==> src/rtl/fifo_write_byte_packer.sv <==
// Packs a valid/ready byte stream little-endian into DATA_WIDTH-bit words and
// writes them to a FIFO write port, reporting each packet's byte length.
module fifo_write_byte_packer #(
   parameter int DATA_WIDTH = 32,
   parameter int LEN_WIDTH  = 16
) (
   input  logic                  clock,
   input  logic                  resetn,
   input  logic [7:0]            s_tdata,
   input  logic                  s_tvalid,
   input  logic                  s_tlast,
   output logic                  s_tready,
   output logic [DATA_WIDTH-1:0] wr_data,
   output logic                  wr_en,
   input  logic                  full,
   output logic                  pkt_done,
   output logic [LEN_WIDTH-1:0]  pkt_len,
   output logic [31:0]           words_written
);
   localparam int BYTES  = DATA_WIDTH / 8;
   localparam int LANE_W = $clog2(BYTES);
   localparam logic [LANE_W-1:0] LAST_LANE = LANE_W'(BYTES - 1);

   logic [DATA_WIDTH-1:0] acc_p0;
   logic [LANE_W-1:0]     lane_p0;
   logic [LEN_WIDTH-1:0]  cnt_p0;

   logic                  vld_p1;
   logic [DATA_WIDTH-1:0] data_p1;
   logic                  last_p1;
   logic [LEN_WIDTH-1:0]  len_p1;

   logic                  accept;
   logic                  close;
   logic [DATA_WIDTH-1:0] word;

   function automatic logic [LEN_WIDTH-1:0] sat_inc(input logic [LEN_WIDTH-1:0] v);
      return (&v) ? v : v + 1'b1;
   endfunction

   // A word can only close while the output register is empty or draining.
   assign s_tready = ~vld_p1 | ~full;
   assign accept   = s_tvalid & s_tready;
   assign close    = accept & (s_tlast | (lane_p0 == LAST_LANE));

   assign wr_en    = vld_p1 & ~full;
   assign wr_data  = data_p1;
   assign pkt_done = wr_en & last_p1;
   assign pkt_len  = len_p1;

   always_comb begin
      word = acc_p0;
      for (int i = 0; i < BYTES; i++) begin
         if (LANE_W'(i) == lane_p0)
            word[8*i +: 8] = s_tdata;
         else if (LANE_W'(i) > lane_p0)
            word[8*i +: 8] = 8'h00;
      end
   end

   // Stage 0: byte accumulator, lane index and packet byte counter
   always_ff @(posedge clock or negedge resetn) begin
      if (!resetn) begin
         acc_p0  <= '0;
         lane_p0 <= '0;
         cnt_p0  <= '0;
      end else if (accept) begin
         if (close) begin
            acc_p0  <= '0;
            lane_p0 <= '0;
         end else begin
            acc_p0  <= word;
            lane_p0 <= lane_p0 + 1'b1;
         end
         cnt_p0 <= s_tlast ? '0 : sat_inc(cnt_p0);
      end
   end

   // Stage 1: single-entry output register feeding the FIFO write port
   always_ff @(posedge clock or negedge resetn) begin
      if (!resetn) begin
         vld_p1        <= 1'b0;
         data_p1       <= '0;
         last_p1       <= 1'b0;
         len_p1        <= '0;
         words_written <= '0;
      end else begin
         if (close) begin
            vld_p1  <= 1'b1;
            data_p1 <= word;
            last_p1 <= s_tlast;
         end else if (wr_en) begin
            vld_p1 <= 1'b0;
         end
         if (accept & s_tlast)
            len_p1 <= sat_inc(cnt_p0);
         if (wr_en)
            words_written <= words_written + 32'd1;
      end
   end
endmodule

==> config.mk <==
export PLATFORM = asap7
export DESIGN_NAME = fifo_write_byte_packer
export DESIGN_NICKNAME = d
export VERILOG_FILES = /design/src/rtl/fifo_write_byte_packer.sv
export SDC_FILE = /design/constraint.sdc
export NUM_CORES = 1
export LEC_CHECK = 0
export ABC_AREA = 1
export BUFFER_PORTS_ARGS = -buffer_cell BUFx2_ASAP7_75t_R
export CORE_MARGIN = 0.75
export CORE_UTILIZATION = 63
export CORNER = TC
export DETAILED_ROUTE_END_ITERATION = 16
export GPL_ROUTABILITY_DRIVEN = 0
export PLACE_DENSITY = 0.87
export SLEW_MARGIN = 10
export SYNTH_ARGS = -nofsm -noshare
export SYNTH_HDL_FRONTEND = slang
export SYNTH_SLANG_ARGS = --single-unit
==> constraint.sdc <==
# times in ps, capacitances in fF
create_clock -name clock -period 370 [get_ports clock]
set_input_delay 92.5 -clock clock [delete_from_list [all_inputs] [get_ports clock]]
set_output_delay 92.5 -clock clock [all_outputs]
set_load 5 [all_outputs]
# Word-level counts from Yosys, hierarchy flattened
# Index checks and enable logic that the tools add are counted.
dict set report op_classes {
  addsub 3
  n_lt_le_gt_ge 3
  eq_ne 4
  n_mux 13
  bitwise 9
  n_reduce_logical 3
}
# cell count
set op_table {}
lappend op_table {{8-bit 2-to-1 mux} 7}
lappend op_table {{32-bit by 1-bit adder with 32-bit output, second input constant} 1}
lappend op_table {{16-bit 2-to-1 mux} 2}
lappend op_table {{32-bit 2-to-1 mux} 1}
lappend op_table {{16-bit by 1-bit adder with 16-bit output, second input constant} 1}
lappend op_table {{16-bit AND reduction} 1}
lappend op_table {{1-bit bitwise AND} 5}
lappend op_table {{2-bit equality test, first input constant} 2}
lappend op_table {{2-bit > comparator, first input constant} 2}
lappend op_table {{2-bit by 1-bit adder with 2-bit output, second input constant} 1}
lappend op_table {{1-bit by 2-bit equality test with 1-bit output, first input constant} 1}
lappend op_table {{2-bit equality test, second input constant} 1}
lappend op_table {{1-bit by 2-bit > comparator with 1-bit output, first input constant} 1}
lappend op_table {{2-bit logical NOT} 1}
lappend op_table {{1-bit 2-to-1 mux} 2}
lappend op_table {{2-bit 2-to-1 mux} 1}
lappend op_table {{1-bit inverter} 2}
lappend op_table {{1-bit bitwise OR} 2}
lappend op_table {{2-bit nonzero test} 1}
dict set report word_totals {
  regBits 132
  input_bits 13
  wordCells 43
}

# Longest topological paths before layout
dict set report depth {
  word_depth 5
  ltp_mapped 8
  depth_no_buf 7
}

# Least setup slack after synthesis
# No wires, ideal clock.
dict set report synth_timing {
  path_kind {input to register}
  startpoint {input full}
  endpoint {register words_written[21]}
  setup_ps 19.0
  arrival_time_ps 260.1
  required_ps 351.0
  path_slack_ps 90.9
  path_stages 6
  cell_sequence {NOR2x2 INVx1 NOR2x1 NAND2x1 NOR3x1 XOR2x2}
}
dict set report synth_between {
  elab_chain_cells 2
}
# item line
set synth_lines {}
lappend synth_lines {{start: declaration} 15} ;# input logic full,
lappend synth_lines {{1-bit inverter} 46} ;# assign wr_en = vld_p1 & ~full;
lappend synth_lines {{1-bit bitwise AND} 46}
lappend synth_lines {{end signal: assignment} 98} ;# words_written <= words_written + 32'd1;
lappend synth_lines {{end: declaration} 18} ;# output logic [31:0] words_written
# Every way passes these cells.
# A chain may end at the register's enable or synchronous reset.

# Final worst setup path
dict set report layout_timing {
  startpoint {register vld_p1}
  endpoint {output pkt_done}
}
dict set report layout_between {
  elab_chain_cells 2
}
# item line
set layout_lines {}
lappend layout_lines {{start: declaration} 28} ;# logic vld_p1;
lappend layout_lines {{start signal: assignment} 82} ;# vld_p1 <= 1'b0;
lappend layout_lines {{start signal: assignment} 89} ;# vld_p1 <= 1'b1;
lappend layout_lines {{start signal: assignment} 93} ;# vld_p1 <= 1'b0;
lappend layout_lines {{1-bit bitwise AND} 46}
lappend layout_lines {{1-bit bitwise AND} 48} ;# assign pkt_done = wr_en & last_p1;
lappend layout_lines {{end: declaration} 16} ;# output logic pkt_done,
# Every way passes these cells.

==> results.toml <==
[setup_path]
crit_path_max_fanout = 10
cp_slowest_stage_delay_ps = 73
startpoint = "vld_p1"
path_buf_inv = 1
cp.arrival_ps = 255
critPathLaunchType = "register"
crit_type = "register to output port"
path_cells = "NOR2x2 -> AND2x2 -> BUFx2"
end_kind = "output port"
cp.required_ps = 278
critPathSlowestCell = "DFFASRHQNx1"
timing.rr.start = "vld_p1"
crit_family = "flip-flops"

[drt]
ant_nets = 0
vias_per_cell = 6.69
postRouteWirelength_um = 1820
drt-wirelength-per-cell_um = 1.86
dr.pass1.iters = 4
vias = 6559
drt_iter0_drc = 197
drc = 0

[die]
ios = 96
start_util_pct = 63.8
die_area_sq_um = 189
rows = 45
fp.dieH_um = 13.8
die_width_um = 13.8
coreArea_sq_um = 148

[place]
hpwl_um = 1330
io_buffers = 95
place_area_sq_um = 109

[sta]
finalClockSkew_ps = 4.80
slew_viol_final = 0
setup_viol = 0
fmax_ghz = 2.87
tightest_slew_ps = 137
min_period_over_period_pct = 94.0
hold_viol_final = 0
rsz0062_at_grt = "false"
fin_crit_ps = 348
finalSetupTns_ps = 0
max-slew-margin-rel_pct = 57.3

[yosys]
async_flop_share_pct = 100
yosys_warnings = 1
netlist_area_sq_um = 94.7
yosys.cell_types.count = 32
synthCells = 654
syn-mean-instance-area_sq_um = 0.145
synth_flop_cell = "DFFASRHQNx1"
ys_seq_area_share_pct = 49.7
ys_ff_latch = 124

[global_routing]
first_global_vias = 6251
grt.overflow.total = 0
grt_pass1_wl_um = 2990
grt_max_degree = 42
track_usage_pct = 12.2

[cts]
max-clock-path-buffers = 2
insertion_delay_ps = 83
cts_buffers = 17
path_clk_slew_ps = 14
postCtsSetupBuffers = 0
root_buffer = "BUFx4"
postCtsHoldBufs = 0
htree_levels = 4
cts_sinks = 124
tritoncts = "built"
cts-resized-gates = 0

[layout]
final_common_cell = "INVx1"
antenna_cells = 0
design_area_sq_um = 114
n_fill_cell = 682
final_nets = 892
final_cell_mix = "128 x INVx1, 124 x DFFASRHQNx1, 124 x TIEHIx1, 96 x BUFx2, 72 x NOR2x1"
drive_above_1_share_pct = 25.7
area_growth_pct = 20.4

[worst_hold_path]
hold_class = "input port to asynchronous set/reset pin"

[run_status]
outcome = "completed"

[pwr]
p_per_area_nw_per_um2 = 9410
irDropWorstVdd_v = 0.00294
leakagePower_nw = 80.0

[flow_run]
maxCapViolCount = 0
state kept, by name, summed over array words and instances (netlist names):
signal,flops
cnt_p0,16
acc_p0,24
lane_p0,2
vld_p1,1
words_written,32
pkt_len,16
last_p1,1
wr_data,32
worst reg2reg max path: cells and delay by family (launching register included):
| family | cells | stage delay, ps |
|---|---|---|
| simple gates | 3 | 115 |
| buf+inv | 2 | 72 |
| flops | 1 | 70 |
| compound gates | 1 | 32 |
routing by layer:
metal	share of wire [%]	wire length, um	global-route usage, %
M5	2.9	53	3.48
M3	52	940	25.5
M6	0	0	0
M2	32	582	26.8
M7	0	0	0
M4	13	242	4.14
through the flow:
stage	cells	worst slack [ps]	total power [mW]	util, %	hold WS (ps)
6_report	980	22.1	1.07	76.9	23.5
5_1_grt	980	12.5	1.10	76.9	23.5
4_1_cts	980	18.1	1.08	76.9	26.3
3_5_place_dp	950	33.2	0.657	73.4	64.2
3_3_place_gp	950	40.0	0.652	73.4	64.1
2_1_floorplan	777	90.9	0.587	-	61.4
where the power goes:
part           internal, mW  switching [mW]
combinational         0.104           0.188
clock                 0.265           0.153
sequential            0.337          0.0249
total                 0.706           0.367
worst paths after layout:
kind | endpoint | slack (ps) | cells after the start
max | pkt_done | 22 | 3
min | wr_data[16] | 24 | 1
max reg2reg | wr_data[5] | 61 | 6
min reg2reg | cnt_p0[2] | 65 | 1
max in group asynchronous | cnt_p0[8] | 233 | 2
min in group clock | wr_data[27] | 40 | 2
layout make-up:
class                           instances  area (sq um)  area share (%)
Tap cell                               90          2.62            2.30
Clock buffer                           26          4.80            4.21
Sequential cell                       124          47.0            41.2
Tie cell                              124          5.42            4.76
Inverter                              134          5.99            5.26
Clock inverter                          4         0.321           0.281
Multi-Input combinational cell        372          39.7            34.9
Timing Repair Buffer                  106          8.08            7.09
Yosys cell counts, types with 8 or more instances:
library cell	number	area (sq um)
AND3x1	18	1.57
OAI21x1	12	1.40
NOR2x1	72	6.30
AND2x2	41	3.59
DFFASRHQNx1	124	47.0
AO21x1	51	4.46
XOR2x2	24	3.85
AOI21x1	25	2.92
NAND2x1	36	3.15
BUFx2	15	1.09
AO32x1	24	2.80
OA21x2	8	0.816
NAND3x1	9	1.44
AO22x1	26	3.41
INVx1	128	5.60
cells by family after synthesis:
logic type	count (synthesis)	share of synthesized area, %
simple gates	194	19.9
buf+inv	157	8.35
compound gates	154	18.0
flops	124	49.7
xor+xnor	24	4.07
other cells	1	0.0462
No activity file was read; power rests on OpenSTA's default activity.
